[config.mk]
export PLATFORM = asap7
export DESIGN_NAME = apb_chk_wait_timer
export DESIGN_NICKNAME = d
export VERILOG_FILES = /design/src/rtl/apb_protocol_checker_wait_timer.sv
export SDC_FILE = /design/constraint.sdc
export NUM_CORES = 1
export LEC_CHECK = 0
export ABC_AREA = 1
export BUFFER_PORTS_ARGS = -buffer_cell BUFx2_ASAP7_75t_R
export CORE_AREA = 1 1 5.1 5.3
export CORNER = WC
export DETAILED_ROUTE_END_ITERATION = 10
export DIE_AREA = 0 0 6.1 6.3
export MAX_ROUTING_LAYER = M5
export PLACE_DENSITY = 0.55
export SKIP_CTS_REPAIR_TIMING = 1
export SLEW_MARGIN = 20
export SYNTH_ARGS = -nofsm -noshare
export SYNTH_HDL_FRONTEND = slang
export SYNTH_SLANG_ARGS = --single-unit
export TNS_END_PERCENT = 100
[constraint.sdc]
# times in ps, capacitances in fF
create_clock -name pclk -period 470 [get_ports pclk]
set_input_delay 141 -clock pclk [delete_from_list [all_inputs] [get_ports pclk]]
set_output_delay 141 -clock pclk [all_outputs]
set_load 10 [all_outputs]
[src/rtl/apb_protocol_checker_wait_timer.sv]
// Wait-state counter: counts enabled cycles, holds at TIMEOUT_CYCLES and
// raises expire on the single cycle where the count reaches the limit.
module apb_chk_wait_timer #(
  parameter int TIMEOUT_CYCLES = 16
) (
  input  logic pclk,
  input  logic preset,
  input  logic clear,
  input  logic en,
  output logic expire
);
  localparam int CW = $clog2(TIMEOUT_CYCLES + 1);
  localparam logic [CW-1:0] LIMIT = CW'(TIMEOUT_CYCLES);
  localparam logic [CW-1:0] LAST  = CW'(TIMEOUT_CYCLES - 1);

  logic [CW-1:0] count_q, count_d;

  // Next count: clear dominates, otherwise count up and park at the limit.
  always_comb begin
    count_d = count_q;
    if (clear) begin
      count_d = '0;
    end else if (en && (count_q != LIMIT)) begin
      count_d = count_q + 1'b1;
    end
  end

  // Pulses only on the increment that lands on the limit, so one shot per run.
  assign expire = en && !clear && (count_q == LAST);

  // Count register.
  always_ff @(posedge pclk) begin
    if (preset) begin
      count_q <= '0;
    end else begin
      count_q <= count_d;
    end
  end
endmodule

[asap7_excerpts/config.mk]
# From asap7/config.mk (excerpt)
# The design's config.mk overrides what is set with ?=.
export DONT_USE_CELLS          = *x1p*_ASAP7* *xp*_ASAP7*
export DONT_USE_CELLS          += SDF* ICG*
export PLACE_DENSITY ?= 0.60
export MIN_ROUTING_LAYER       ?= M2
export MIN_CLK_ROUTING_LAYER   ?= M4
export MAX_ROUTING_LAYER       ?= M7
[asap7_excerpts/tech.lef]
# From asap7/lef/asap7_tech_1x_201209.lef (excerpt)
LAYER M2
  TYPE ROUTING ;
  DIRECTION HORIZONTAL ;
  WIDTH 0.018 ;
  PITCH 0.045 0.036 ;
END M2
LAYER M3
  TYPE ROUTING ;
  DIRECTION VERTICAL ;
  PITCH 0.036 ;
  WIDTH 0.018 ;
END M3
LAYER M4
  TYPE ROUTING ;
  DIRECTION HORIZONTAL ;
  PITCH 0.048 ;
  WIDTH 0.024 ;
END M4
LAYER M5
  TYPE ROUTING ;
  DIRECTION VERTICAL ;
  PITCH 0.048 ;
  WIDTH 0.024 ;
END M5
LAYER M6
  TYPE ROUTING ;
  DIRECTION HORIZONTAL ;
  PITCH 0.064 ;
  WIDTH 0.032 ;
END M6
LAYER M7
  TYPE ROUTING ;
  DIRECTION VERTICAL ;
  PITCH 0.064 ;
  WIDTH 0.032 ;
  TYPE ROUTING ;
  DIRECTION VERTICAL ;
END M7
# From asap7/lef/asap7sc7p5t_28_R_1x_220121a.lef (excerpt)
SITE asap7sc7p5t
  CLASS CORE ;
  SIZE 0.054 BY 0.270 ;
END asap7sc7p5t
[asap7_excerpts/setRC.tcl]
# From asap7/setRC.tcl (excerpt)
# kohm/um and fF/um, for estimates until the routed wires are extracted.
set_layer_rc -layer M2 -resistance 4.62311E-02 -capacitance 1.84542E-01
set_layer_rc -layer M3 -resistance 3.63251E-02 -capacitance 1.53955E-01
set_layer_rc -layer M4 -resistance 2.03083E-02 -capacitance 1.89434E-01
set_layer_rc -layer M5 -resistance 1.93005E-02 -capacitance 1.71593E-01
set_layer_rc -layer M6 -resistance 1.18619E-02 -capacitance 1.76146E-01
set_layer_rc -layer M7 -resistance 1.25311E-02 -capacitance 1.47030E-01
set_wire_rc -signal -resistance 3.23151E-02 -capacitance 1.73323E-01
set_wire_rc -clock -resistance 5.13971E-02 -capacitance 1.44549E-01
[asap7_excerpts/cells.lib]
/* Excerpt of the cell library that the flow read, with its values unchanged. Cells: for some kinds
   of gate, the type with the most instances after synthesis of the first run. It also covers part
   of the worst setup path after layout of the first run. Delay tables are given for some arcs of
   that path. Units and nominal conditions, the same in each file, are given once. Other cells,
   attributes and tables are omitted. */
/* asap7/lib/NLDM/asap7sc7p5t_AO_RVT_SS_nldm_211120.lib.gz */
library (asap7sc7p5t_AO_RVT_SS_nldm_211120) {
  delay_model : table_lookup;
  capacitive_load_unit (1,ff);
  leakage_power_unit : "1pW";
  time_unit : "1ps";
  voltage_unit : "1V";
  input_threshold_pct_fall : 50;
  input_threshold_pct_rise : 50;
  nom_temperature : 100;
  nom_voltage : 0.63;
  output_threshold_pct_fall : 50;
  output_threshold_pct_rise : 50;
  slew_lower_threshold_pct_fall : 10;
  slew_lower_threshold_pct_rise : 10;
  slew_upper_threshold_pct_fall : 90;
  slew_upper_threshold_pct_rise : 90;
  operating_conditions (PVT_0P63V_100C) {
    process : 1;
    temperature : 100;
    voltage : 0.63;
  }
  cell (AOI21x1_ASAP7_75t_R) {
    area : 0.11664;
    leakage_power () {
      value : 1808.77;
    }
    pin (Y) {
      direction : output;
      function : "(!A1 * !B) + (!A2 * !B)";
    }
    pin (A1) {
      direction : input;
      capacitance : 1.02945;
      rise_capacitance : 1.02081;
      fall_capacitance : 1.02945;
    }
    pin (A2) {
      direction : input;
      capacitance : 0.885352;
      rise_capacitance : 0.885352;
      fall_capacitance : 0.883103;
    }
    pin (B) {
      direction : input;
      capacitance : 1.06635;
      rise_capacitance : 1.06635;
      fall_capacitance : 1.06424;
    }
  }
}
/* asap7/lib/NLDM/asap7sc7p5t_INVBUF_RVT_SS_nldm_220122.lib.gz */
library (asap7sc7p5t_INVBUF_RVT_SS_nldm_211120) {
  cell (INVx1_ASAP7_75t_R) {
    area : 0.04374;
    leakage_power () {
      value : 707.158;
    }
    pin (Y) {
      direction : output;
      function : "!A";
    }
    pin (A) {
      direction : input;
      capacitance : 0.578766;
      rise_capacitance : 0.578766;
      fall_capacitance : 0.578112;
    }
  }
}
/* asap7/lib/NLDM/asap7sc7p5t_SEQ_RVT_SS_nldm_220123.lib */
library (asap7sc7p5t_SEQ_RVT_SS_nldm_220123) {
  lu_table_template (delay_template_7x7) {
    variable_1 : input_net_transition;
    variable_2 : total_output_net_capacitance;
  }
  cell (DFFHQNx1_ASAP7_75t_R) {
    area : 0.2916;
    leakage_power () {
      value : 3148.24;
    }
    pin (QN) {
      direction : output;
      function : "IQN";
      timing () {
        related_pin : "CLK";
        timing_sense : non_unate;
        timing_type : rising_edge;
        cell_fall (delay_template_7x7) {
          index_1 ("5, 10, 20, 40, 80, 160, 320");
          index_2 ("0.72, 1.44, 2.88, 5.76, 11.52, 23.04, 46.08");
          values ( \
            "68.9433, 77.2515, 90.3294, 109.369, 140.568, 197.644, 309.42", \
            "70.7562, 79.0601, 92.1511, 111.196, 142.39, 199.458, 311.233", \
            "74.375, 82.6789, 95.7604, 114.813, 145.952, 203.077, 314.854", \
            "81.2066, 89.5065, 102.591, 121.647, 152.842, 209.916, 321.694", \
            "91.8459, 100.137, 113.216, 132.27, 163.476, 220.554, 332.333", \
            "106.723, 115.02, 128.135, 147.19, 178.431, 235.508, 347.295", \
            "127.73, 135.986, 149.019, 168.13, 199.333, 256.593, 368.331" \
          );
        }
      }
    }
    pin (CLK) {
      direction : input;
      capacitance : 0.446638;
      rise_capacitance : 0.446567;
      fall_capacitance : 0.446638;
    }
    pin (D) {
      direction : input;
      capacitance : 0.524726;
      rise_capacitance : 0.524726;
      fall_capacitance : 0.518657;
    }
    ff (IQN,IQNN) {
      clocked_on : "CLK";
      next_state : "!D";
    }
  }
}
/* asap7/lib/NLDM/asap7sc7p5t_SIMPLE_RVT_SS_nldm_211120.lib.gz */
library (asap7sc7p5t_SIMPLE_RVT_SS_nldm_211120) {
  lu_table_template (delay_template_7x7_x1) {
    variable_1 : input_net_transition;
    variable_2 : total_output_net_capacitance;
  }
  cell (AND5x1_ASAP7_75t_R) {
    area : 0.11664;
    pin (Y) {
      direction : output;
      function : "(A * B * C * D * E)";
      timing () {
        related_pin : "C";
        timing_sense : positive_unate;
        timing_type : combinational;
        cell_rise (delay_template_7x7_x1) {
          index_1 ("5, 10, 20, 40, 80, 160, 320");
          index_2 ("5.76, 11.52, 23.04, 46.08, 92.16, 184.32, 368.64");
          values ( \
            "89.4116, 127.154, 201.08, 348.377, 642.739, 1231.41, 2408.33", \
            "90.6882, 128.454, 202.376, 349.67, 644.028, 1232.57, 2409.67", \
            "92.8636, 130.635, 204.557, 351.849, 646.214, 1234.75, 2411.85", \
            "96.7842, 134.551, 208.469, 355.766, 650.126, 1238.67, 2415.77", \
            "104.149, 141.918, 215.864, 363.152, 657.514, 1246.27, 2423.16", \
            "116.25, 154.541, 228.599, 375.912, 670.281, 1258.82, 2435.92", \
            "133.539, 172.01, 246.574, 394.258, 688.609, 1277.22, 2454.21" \
          );
        }
      }
    }
    pin (A) {
      direction : input;
      capacitance : 0.481024;
      rise_capacitance : 0.479277;
      fall_capacitance : 0.481024;
    }
    pin (B) {
      direction : input;
      capacitance : 0.433086;
      rise_capacitance : 0.433086;
      fall_capacitance : 0.423627;
    }
    pin (C) {
      direction : input;
      capacitance : 0.431762;
      rise_capacitance : 0.431762;
      fall_capacitance : 0.420615;
    }
    pin (D) {
      direction : input;
      capacitance : 0.431474;
      rise_capacitance : 0.431474;
      fall_capacitance : 0.420947;
    }
    pin (E) {
      direction : input;
      capacitance : 0.469494;
      rise_capacitance : 0.469494;
      fall_capacitance : 0.456673;
    }
  }
  cell (NAND2x1_ASAP7_75t_R) {
    area : 0.08748;
    leakage_power () {
      value : 1019.9;
    }
    pin (Y) {
      direction : output;
      function : "(!A) + (!B)";
    }
    pin (A) {
      direction : input;
      capacitance : 0.924899;
      rise_capacitance : 0.924899;
      fall_capacitance : 0.89242;
    }
    pin (B) {
      direction : input;
      capacitance : 0.924444;
      rise_capacitance : 0.924352;
      fall_capacitance : 0.924444;
    }
  }
  cell (NOR2x1_ASAP7_75t_R) {
    area : 0.08748;
    leakage_power () {
      value : 1352.53;
    }
    pin (Y) {
      direction : output;
      function : "(!A * !B)";
      timing () {
        related_pin : "B";
        timing_sense : negative_unate;
        timing_type : combinational;
        cell_rise (delay_template_7x7_x1) {
          index_1 ("5, 10, 20, 40, 80, 160, 320");
          index_2 ("0.72, 1.44, 2.88, 5.76, 11.52, 23.04, 46.08");
          values ( \
            "12.1889, 16.9342, 26.1668, 44.5129, 81.1016, 154.208, 300.317", \
            "13.4956, 18.2622, 27.5688, 45.9378, 82.7083, 155.675, 301.895", \
            "16.5138, 21.2471, 30.6211, 48.9933, 85.4895, 158.619, 304.702", \
            "20.4932, 26.8619, 36.9603, 55.316, 91.9271, 164.929, 310.919", \
            "25.4163, 33.7926, 47.462, 68.3238, 104.858, 177.894, 323.032", \
            "30.898, 42.3245, 60.5409, 88.2329, 130.883, 203.894, 349.498", \
            "36.5327, 51.5052, 75.9461, 112.316, 169.817, 256.109, 400.973" \
          );
        }
      }
    }
    pin (A) {
      direction : input;
      capacitance : 0.940205;
      rise_capacitance : 0.913092;
      fall_capacitance : 0.940205;
    }
    pin (B) {
      direction : input;
      capacitance : 0.955654;
      rise_capacitance : 0.955654;
      fall_capacitance : 0.953931;
    }
  }
}
== The excerpt's cells in the synthesized netlist of the first run ==
{| class="wikitable"
|+ Cells by type
! library cell !! number !! total area (um^2)
|-
| INVx1 || 8 || 0.350
|-
| DFFHQNx1 || 5 || 1.458
|-
| NOR2x1 || 5 || 0.437
|-
| AOI21x1 || 4 || 0.467
|-
| NAND2x1 || 4 || 0.350
|-
| AND5x1 || 1 || 0.117
|-
| types not in the excerpt (12) || 15 || 1.852
|-
| total || 42 || 5.030
|}

== Cell delays on the worst setup path of the routed design of the first run ==
Loads are pin plus wire capacitance. Wire resistance can move a delay away from a plain table lookup.

* Path kind: reg2out
* Clock arrival at the launching flip-flop: 51.6 ps

{| class="wikitable"
|+ Arcs
! library cell !! timing arc !! edge in and out !! wire delay to the input (ps) !! input transition (ps) !! fanout !! load (fF) !! arc delay (ps) !! arrival at the output (ps)
|-
| DFFHQNx1 || CLK to QN || rise to fall || 0.0 || 18.1 || 3 || 2.67 || 93.0 || 144.7
|-
| NOR2x1 || B to Y || fall to rise || 0.3 || 53.4 || 2 || 1.55 || 30.0 || 175.0
|-
| AND5x1 || C to Y || rise to rise || 0.1 || 38.5 || 1 || 0.54 || 62.3 || 237.3
|-
| BUFx2 || A to Y || rise to rise || 0.0 || 23.4 || 1 || 10.13 || 59.7 || 297.1
|}

* Arrival: 297.9 ps
* Data required time: 329.0 ps
* Slack: 31.1 ps

==> results.json, run 1 <==
{
  "outcome": "complete, no violations",
  "pwr_density_cell_mw_per_mm2": 3700,
  "period_share_pct": 93.4,
  "synth_common_cells": "INVx1, DFFHQNx1, NOR2x1, AOI21x1, NAND2x1",
  "critical_path_buf_inv_count": 1,
  "cp_max_fo": 3,
  "die_y_um": 6.30,
  "synth_top_area_share_pct": 29.0,
  "die_area_um2": 38.4,
  "hold_class": "reg2reg",
  "synth.avg_cell_area_um2": 0.120,
  "min_from": "count_q[4]$_SDFFE_PP0P_",
  "grt_use_total_pct": 3.78,
  "critPathKind": "reg2out",
  "ys_seq_area_share_pct": 29.0,
  "crit_path_cell_trace": "NOR2x1 -> AND5x1 -> BUFx2",
  "largestRegisters": "count_q: 5 flops",
  "drv_cap": 0,
  "synthTopCellsByArea": "DFFHQNx1, AOI21x1, NOR2x1",
  "holdWs_ps": 116,
  "reg2reg_depth": 6,
  "num_vias": 363,
  "ys_async_sr_fraction_pct": 0,
  "die_w_um": 6.10,
  "r2r_slack_ps": 187,
  "viasPerCell": 4.43,
  "wirelength_um": 77,
  "num_rows": 15,
  "netlist_area_um2": 5.03,
  "fin_tns_setup_ps": 0,
  "htreeDepth": 1,
  "p_leak_uw": 0.0643,
  "insertedDiodeCount": 0,
  "syn_inst": 42,
  "holdPathEnd": "count_q[4]$_SDFFE_PP0P_",
  "drtIter0Drc": 0,
  "max_slew_margin_pct": 74.3,
  "ctsLongestPathBuffers": 2,
  "period_needed_ps": 439,
  "final_cell_area_um2": 6.56,
  "hold_violations": 0,
  "overflow": 0,
  "startpoint_type": "register",
  "yosys_warnings": 1,
  "required_ps": 329,
  "clock_skew_ps": 2.87,
  "rsz0062_at_grt": "no",
  "cp.arrival_ps": 298,
  "numPortBuffers": 4,
  "antenna_left": 0,
  "cts_tree": "done",
  "slew_viol_final": 0,
  "clkTransAtPathRegs_ps": 20,
  "holdPathStages": 2,
  "ios": 5,
  "slowest_stage": "DFFHQNx1",
  "numCtsBuffers": 3,
  "finish.net_count": 57,
  "r2r-end": "count_q[0]$_SDFFE_PP0P_",
  "placed_area_um2": 6.27,
  "grt_max_degree": 7,
  "syn_nets": 46,
  "drc": 0,
  "syn_to_final_growth_pct": 30.4,
  "grt_pass1_vias": 330,
  "tightest_slew_ps": 82.3,
  "final_util_pct": 40.0,
  "fmax_mhz": 2280,
  "synth_most_common_cell": "INVx1",
  "max-vdd-ir-drop_mv": 0.929,
  "core_um2": 16.4,
  "cts-root-buf": "BUFx2",
  "wl_per_cell_um": 0.939,
  "drive_gt1_share_pct": 28.8,
  "initial_utilization_pct": 30.7,
  "max_stage_delay_ps": 93,
  "clock_sinks": 5,
  "gp_congestion": 0.474,
  "grt_pass1_wl_um": 126,
  "insertion_delay_ps": 52,
  "hpwl_um": 62.4,
  "netlist.top_cell.by_area": "DFFHQNx1",
  "regMostFlops": "count_q",
  "dr.pass1.iters": 1,
  "synth.distinct_cells": 18,
  "worst_path_dominant_cell_family": "flip-flops",
  "setup_viol": 0,
  "synthFlopType": "DFFHQNx1",
  "timing.rr.start": "count_q[0]$_SDFFE_PP0P_",
  "cp-end-kind": "output pin",
  "largest_reg_flops": 5,
  "synth-seq-cells": 5
}
worst max-delay path by stage:
stage	depth (start not counted)	slack, ps	start	end
after floorplan	2	61	clear	expire
after global placement	4	32	clear	expire
after detailed placement	4	31	clear	expire
after CTS	3	29	count_q[3]$_SDFFE_PP0P_	expire
after global routing	3	20	count_q[3]$_SDFFE_PP0P_	expire
final	3	31	count_q[3]$_SDFFE_PP0P_	expire
cells by family (layout without fill, tap and decap cells):
logic type                count (synthesis)  in the layout  synth area share (%)
buffers and inverters                    10             20                  11.0
AOI/OAI and AO/OA                         8              8                  19.1
and+or+nand+nor                          18             18                  37.7
xor gates and xnor gates                  1              1                  3.19
DFF                                       5              5                  29.0
power breakdown:
part | switching (uW) | internal (uW) | leakage, uW | total [uW]
Sequential | 0.174 | 10.2 | 0.0128 | 10.4
Clock | 4.08 | 6.62 | 0.00377 | 10.7
Combinational | 1.86 | 1.21 | 0.0476 | 3.12
Total | 6.12 | 18.1 | 0.0643 | 24.3
layout by cell type, fill, tap and decap left out:
| master | Yosys | final |
|---|---|---|
| AND4x1 | 1 | 1 |
| AND5x1 | 1 | 1 |
| AO21x1 | 1 | 1 |
| AOI211x1 | 1 | 1 |
| AOI21x1 | 4 | 4 |
| BUFx2 | 0 | 11 |
| DFFHQNx1 | 5 | 5 |
| INVx1 | 8 | 8 |
| INVx2 | 1 | 1 |
| NAND2x1 | 4 | 4 |
| NAND2x2 | 1 | 1 |
| NAND3x1 | 1 | 1 |
| NOR2x1 | 5 | 5 |
| NOR3x1 | 2 | 2 |
| OAI21x1 | 2 | 2 |
| OR2x2 | 1 | 1 |
| OR3x1 | 2 | 2 |
| XOR2x2 | 1 | 1 |
layer usage:
layer  GRT usage, %  part of all wire (%)  wire [um]
M6                -                     0          0
M3             3.99                    39         30
M5             3.05                   5.2          4
M4             1.26                   7.8          6
M7                -                     0          0
M2             6.44                    45         35
stage by stage:
stage	setup WS, ps	power [uW]	std cells
final	31.1	24.3	82
after floorplan	60.8	13.3	42
after global placement	31.8	13.8	78
after detailed placement	30.9	13.8	78
after global routing	19.6	25.1	82
after CTS	29.1	24.5	82
worst register-to-register path, stage delays in order (launching register included):
cell and delay, ps:
DFFHQNx1 83, BUFx2 53, NAND2x2 33, NOR2x1 25
AOI21x1 28, NAND2x1 21, AOI21x1 20
layout make-up:
| cell class | instances | area [um^2] |
|---|---|---|
| Clock buffer | 4 | 0.292 |
| Fill cell | 90 | 9.84 |
| Inverter | 9 | 0.408 |
| Multi-Input combinational cell | 27 | 3.02 |
| Sequential cell | 5 | 1.46 |
| Tap cell | 30 | 0.875 |
| Timing Repair Buffer | 7 | 0.510 |
Note: power is estimated with default switching activity, not from simulation.
==> run 2: changes to the inputs <==
--- a/config.mk
+++ b/config.mk
@@ -12,7 +12,7 @@
 export DETAILED_ROUTE_END_ITERATION = 10
 export DIE_AREA = 0 0 6.1 6.3
 export MAX_ROUTING_LAYER = M5
-export PLACE_DENSITY = 0.55
+export PLACE_DENSITY = 0.56
 export SKIP_CTS_REPAIR_TIMING = 1
 export SLEW_MARGIN = 20
 export SYNTH_ARGS = -nofsm -noshare
==> constraint.sdc (replaced) <==
# times in ps, capacitances in fF
create_clock -name pclk -period 380 [get_ports pclk]
set_input_delay 114 -clock pclk [delete_from_list [all_inputs] [get_ports pclk]]
set_output_delay 114 -clock pclk [all_outputs]
set_load 10 [all_outputs]
==> run 2 against run 1 <==
Effect of this change:
- the flow now finishes with violations (setup timing)
- combinational power is 28% higher
- worst setup slack worse by 35 ps
- clock skew is 0.67 ps lower
- register-to-register slack worse by 92 ps
- largest cell class unchanged
==> results.json, run 2 (synthesis gave the netlist of run 1 again) <==
{
  "outcome": "finished, violations left",
  "violations": "setup timing",
  "cp_max_fo": 3,
  "drv_cap": 0,
  "period_needed_ps": 383,
  "regMostFlops": "count_q",
  "power_uw": 30.0,
  "clkTransAtPathRegs_ps": 18,
  "cp-end-kind": "output pin",
  "stdcell_count": 86,
  "gp_congestion": 0.516,
  "layout_commonest_cell": "BUFx2",
  "num_vias": 385,
  "clock_sinks": 5,
  "crit_path_end": "expire",
  "r2r_slack_ps": 95,
  "fin_ws_ps": -3.46,
  "grt_pass1_vias": 357,
  "grt_pass1_wl_um": 131,
  "ios": 5,
  "nFillCells": 82,
  "timing.rr.start": "count_q[2]$_SDFFE_PP0P_",
  "dr.pass1.iters": 1,
  "cts-root-buf": "BUFx2",
  "crit_path_cell_trace": "NOR2x1 -> AND5x1 -> BUFx6f",
  "critPathKind": "reg2out",
  "drc": 0,
  "viasPerCell": 4.48,
  "finish.net_count": 61,
  "max_stage_delay_ps": 83,
  "die_w_um": 6.10,
  "wirelength_um": 74,
  "largest_reg_flops": 5,
  "grt_max_degree": 7,
  "num_rows": 15,
  "pwr_density_cell_mw_per_mm2": 4330,
  "numCtsBuffers": 3,
  "startpoint": "count_q[1]$_SDFFE_PP0P_",
  "layout_common_cells": "BUFx2, INVx1, NOR2x1, DFFHQNx1",
  "drive_gt1_share_pct": 33.9,
  "core_um2": 16.4,
  "rsz0062_at_grt": "yes",
  "htreeDepth": 1,
  "overflow": 0,
  "antenna_left": 0,
  "cts_tree": "done",
  "hold_class": "in2reg",
  "ctsLongestPathBuffers": 2,
  "largestRegisters": "count_q: 5 flops",
  "drtIter0Drc": 0,
  "startpoint_type": "register",
  "r2r-end": "count_q[0]$_SDFFE_PP0P_",
  "die_y_um": 6.30,
  "reg2reg_depth": 6,
  "grt_use_total_pct": 3.72,
  "insertedDiodeCount": 0,
  "insertion_delay_ps": 52,
  "tightest_slew_ps": 83.8,
  "p_leak_uw": 0.0756,
  "max_slew_margin_pct": 73.8,
  "slowest_stage": "DFFHQNx1",
  "numPortBuffers": 4,
  "setup_viol": 1,
  "hpwl_um": 62.8,
  "period_share_pct": 101,
  "hold_violations": 0,
  "required_ps": 266,
  "die_area_um2": 38.4,
  "slew_viol_final": 0,
  "dp_cells": 80,
  "clock_skew_ps": 2.21,
  "wl_per_cell_um": 0.860,
  "fmax_mhz": 2610,
  "initial_utilization_pct": 30.7,
  "syn_to_final_growth_pct": 37.7,
  "max-vdd-ir-drop_mv": 0.903,
  "cp.arrival_ps": 269
}
## run 2: changes by cell type in the layout (fill, tap and decap cells not counted)
| cell | previous run | this run |
|---|---|---|
| BUFx2 | 11 | 14 |
| BUFx6f | 0 | 1 |
## run 2: area by class of cell
class	instances	area (um^2)	area share [%]
Sequential cell	5	1.46	21.1
Multi-Input combinational cell	27	3.02	43.6
Clock buffer	4	0.292	4.21
Timing Repair Buffer	11	0.875	12.6
Tap cell	30	0.875	12.6
Inverter	9	0.408	5.89
## run 2: how the worst min path moves through the flow
stage | startpoint | to | cells past startpoint
floorplan | count_q[4]$_SDFFE_PP0P_ | count_q[4]$_SDFFE_PP0P_ | 2
global placement | count_q[4]$_SDFFE_PP0P_ | count_q[4]$_SDFFE_PP0P_ | 2
detailed placement | count_q[4]$_SDFFE_PP0P_ | count_q[4]$_SDFFE_PP0P_ | 2
CTS | preset | count_q[1]$_SDFFE_PP0P_ | 3
global route | preset | count_q[0]$_SDFFE_PP0P_ | 3
finish | preset | count_q[1]$_SDFFE_PP0P_ | 3
## run 2: stage by stage
stage,util [%],area [um^2],setup TNS [ps],hold slack (ps),setup WS (ps)
final,42.2,6.93,-3.46,112,-3.46
after global routing,42.2,6.93,-12.7,114,-12.7
after CTS,40.9,6.71,-26.6,113,-26.6
after detailed placement,39.1,6.42,-5.63,113,-5.63
after global placement,39.1,6.42,-4.89,114,-4.89
after floorplan,-,5.03,0,109,1.06
## run 2: critical path: cells and delay by family (launching register included)
| family | cells | cell delay (ps) |
|---|---|---|
| simple gates | 2 | 95 |
| flops | 1 | 83 |
| buf+inv | 1 | 38 |
## run 2: where the power goes
part	leakage, uW	switching (uW)	internal, uW	total (uW)
registers	0.0128	0.208	12.7	12.9
clock network	0.00377	4.91	8.19	13.1
logic	0.0590	2.33	1.60	3.99
## run 2: routing by layer
metal,global-route usage [%],up-vias,routed length (um)
M7,-,-,0
M6,-,0,0
M5,0.762,0,3
M4,2.75,6,4
M3,5.61,10,36
M2,4.99,207,29
M1,-,162,-
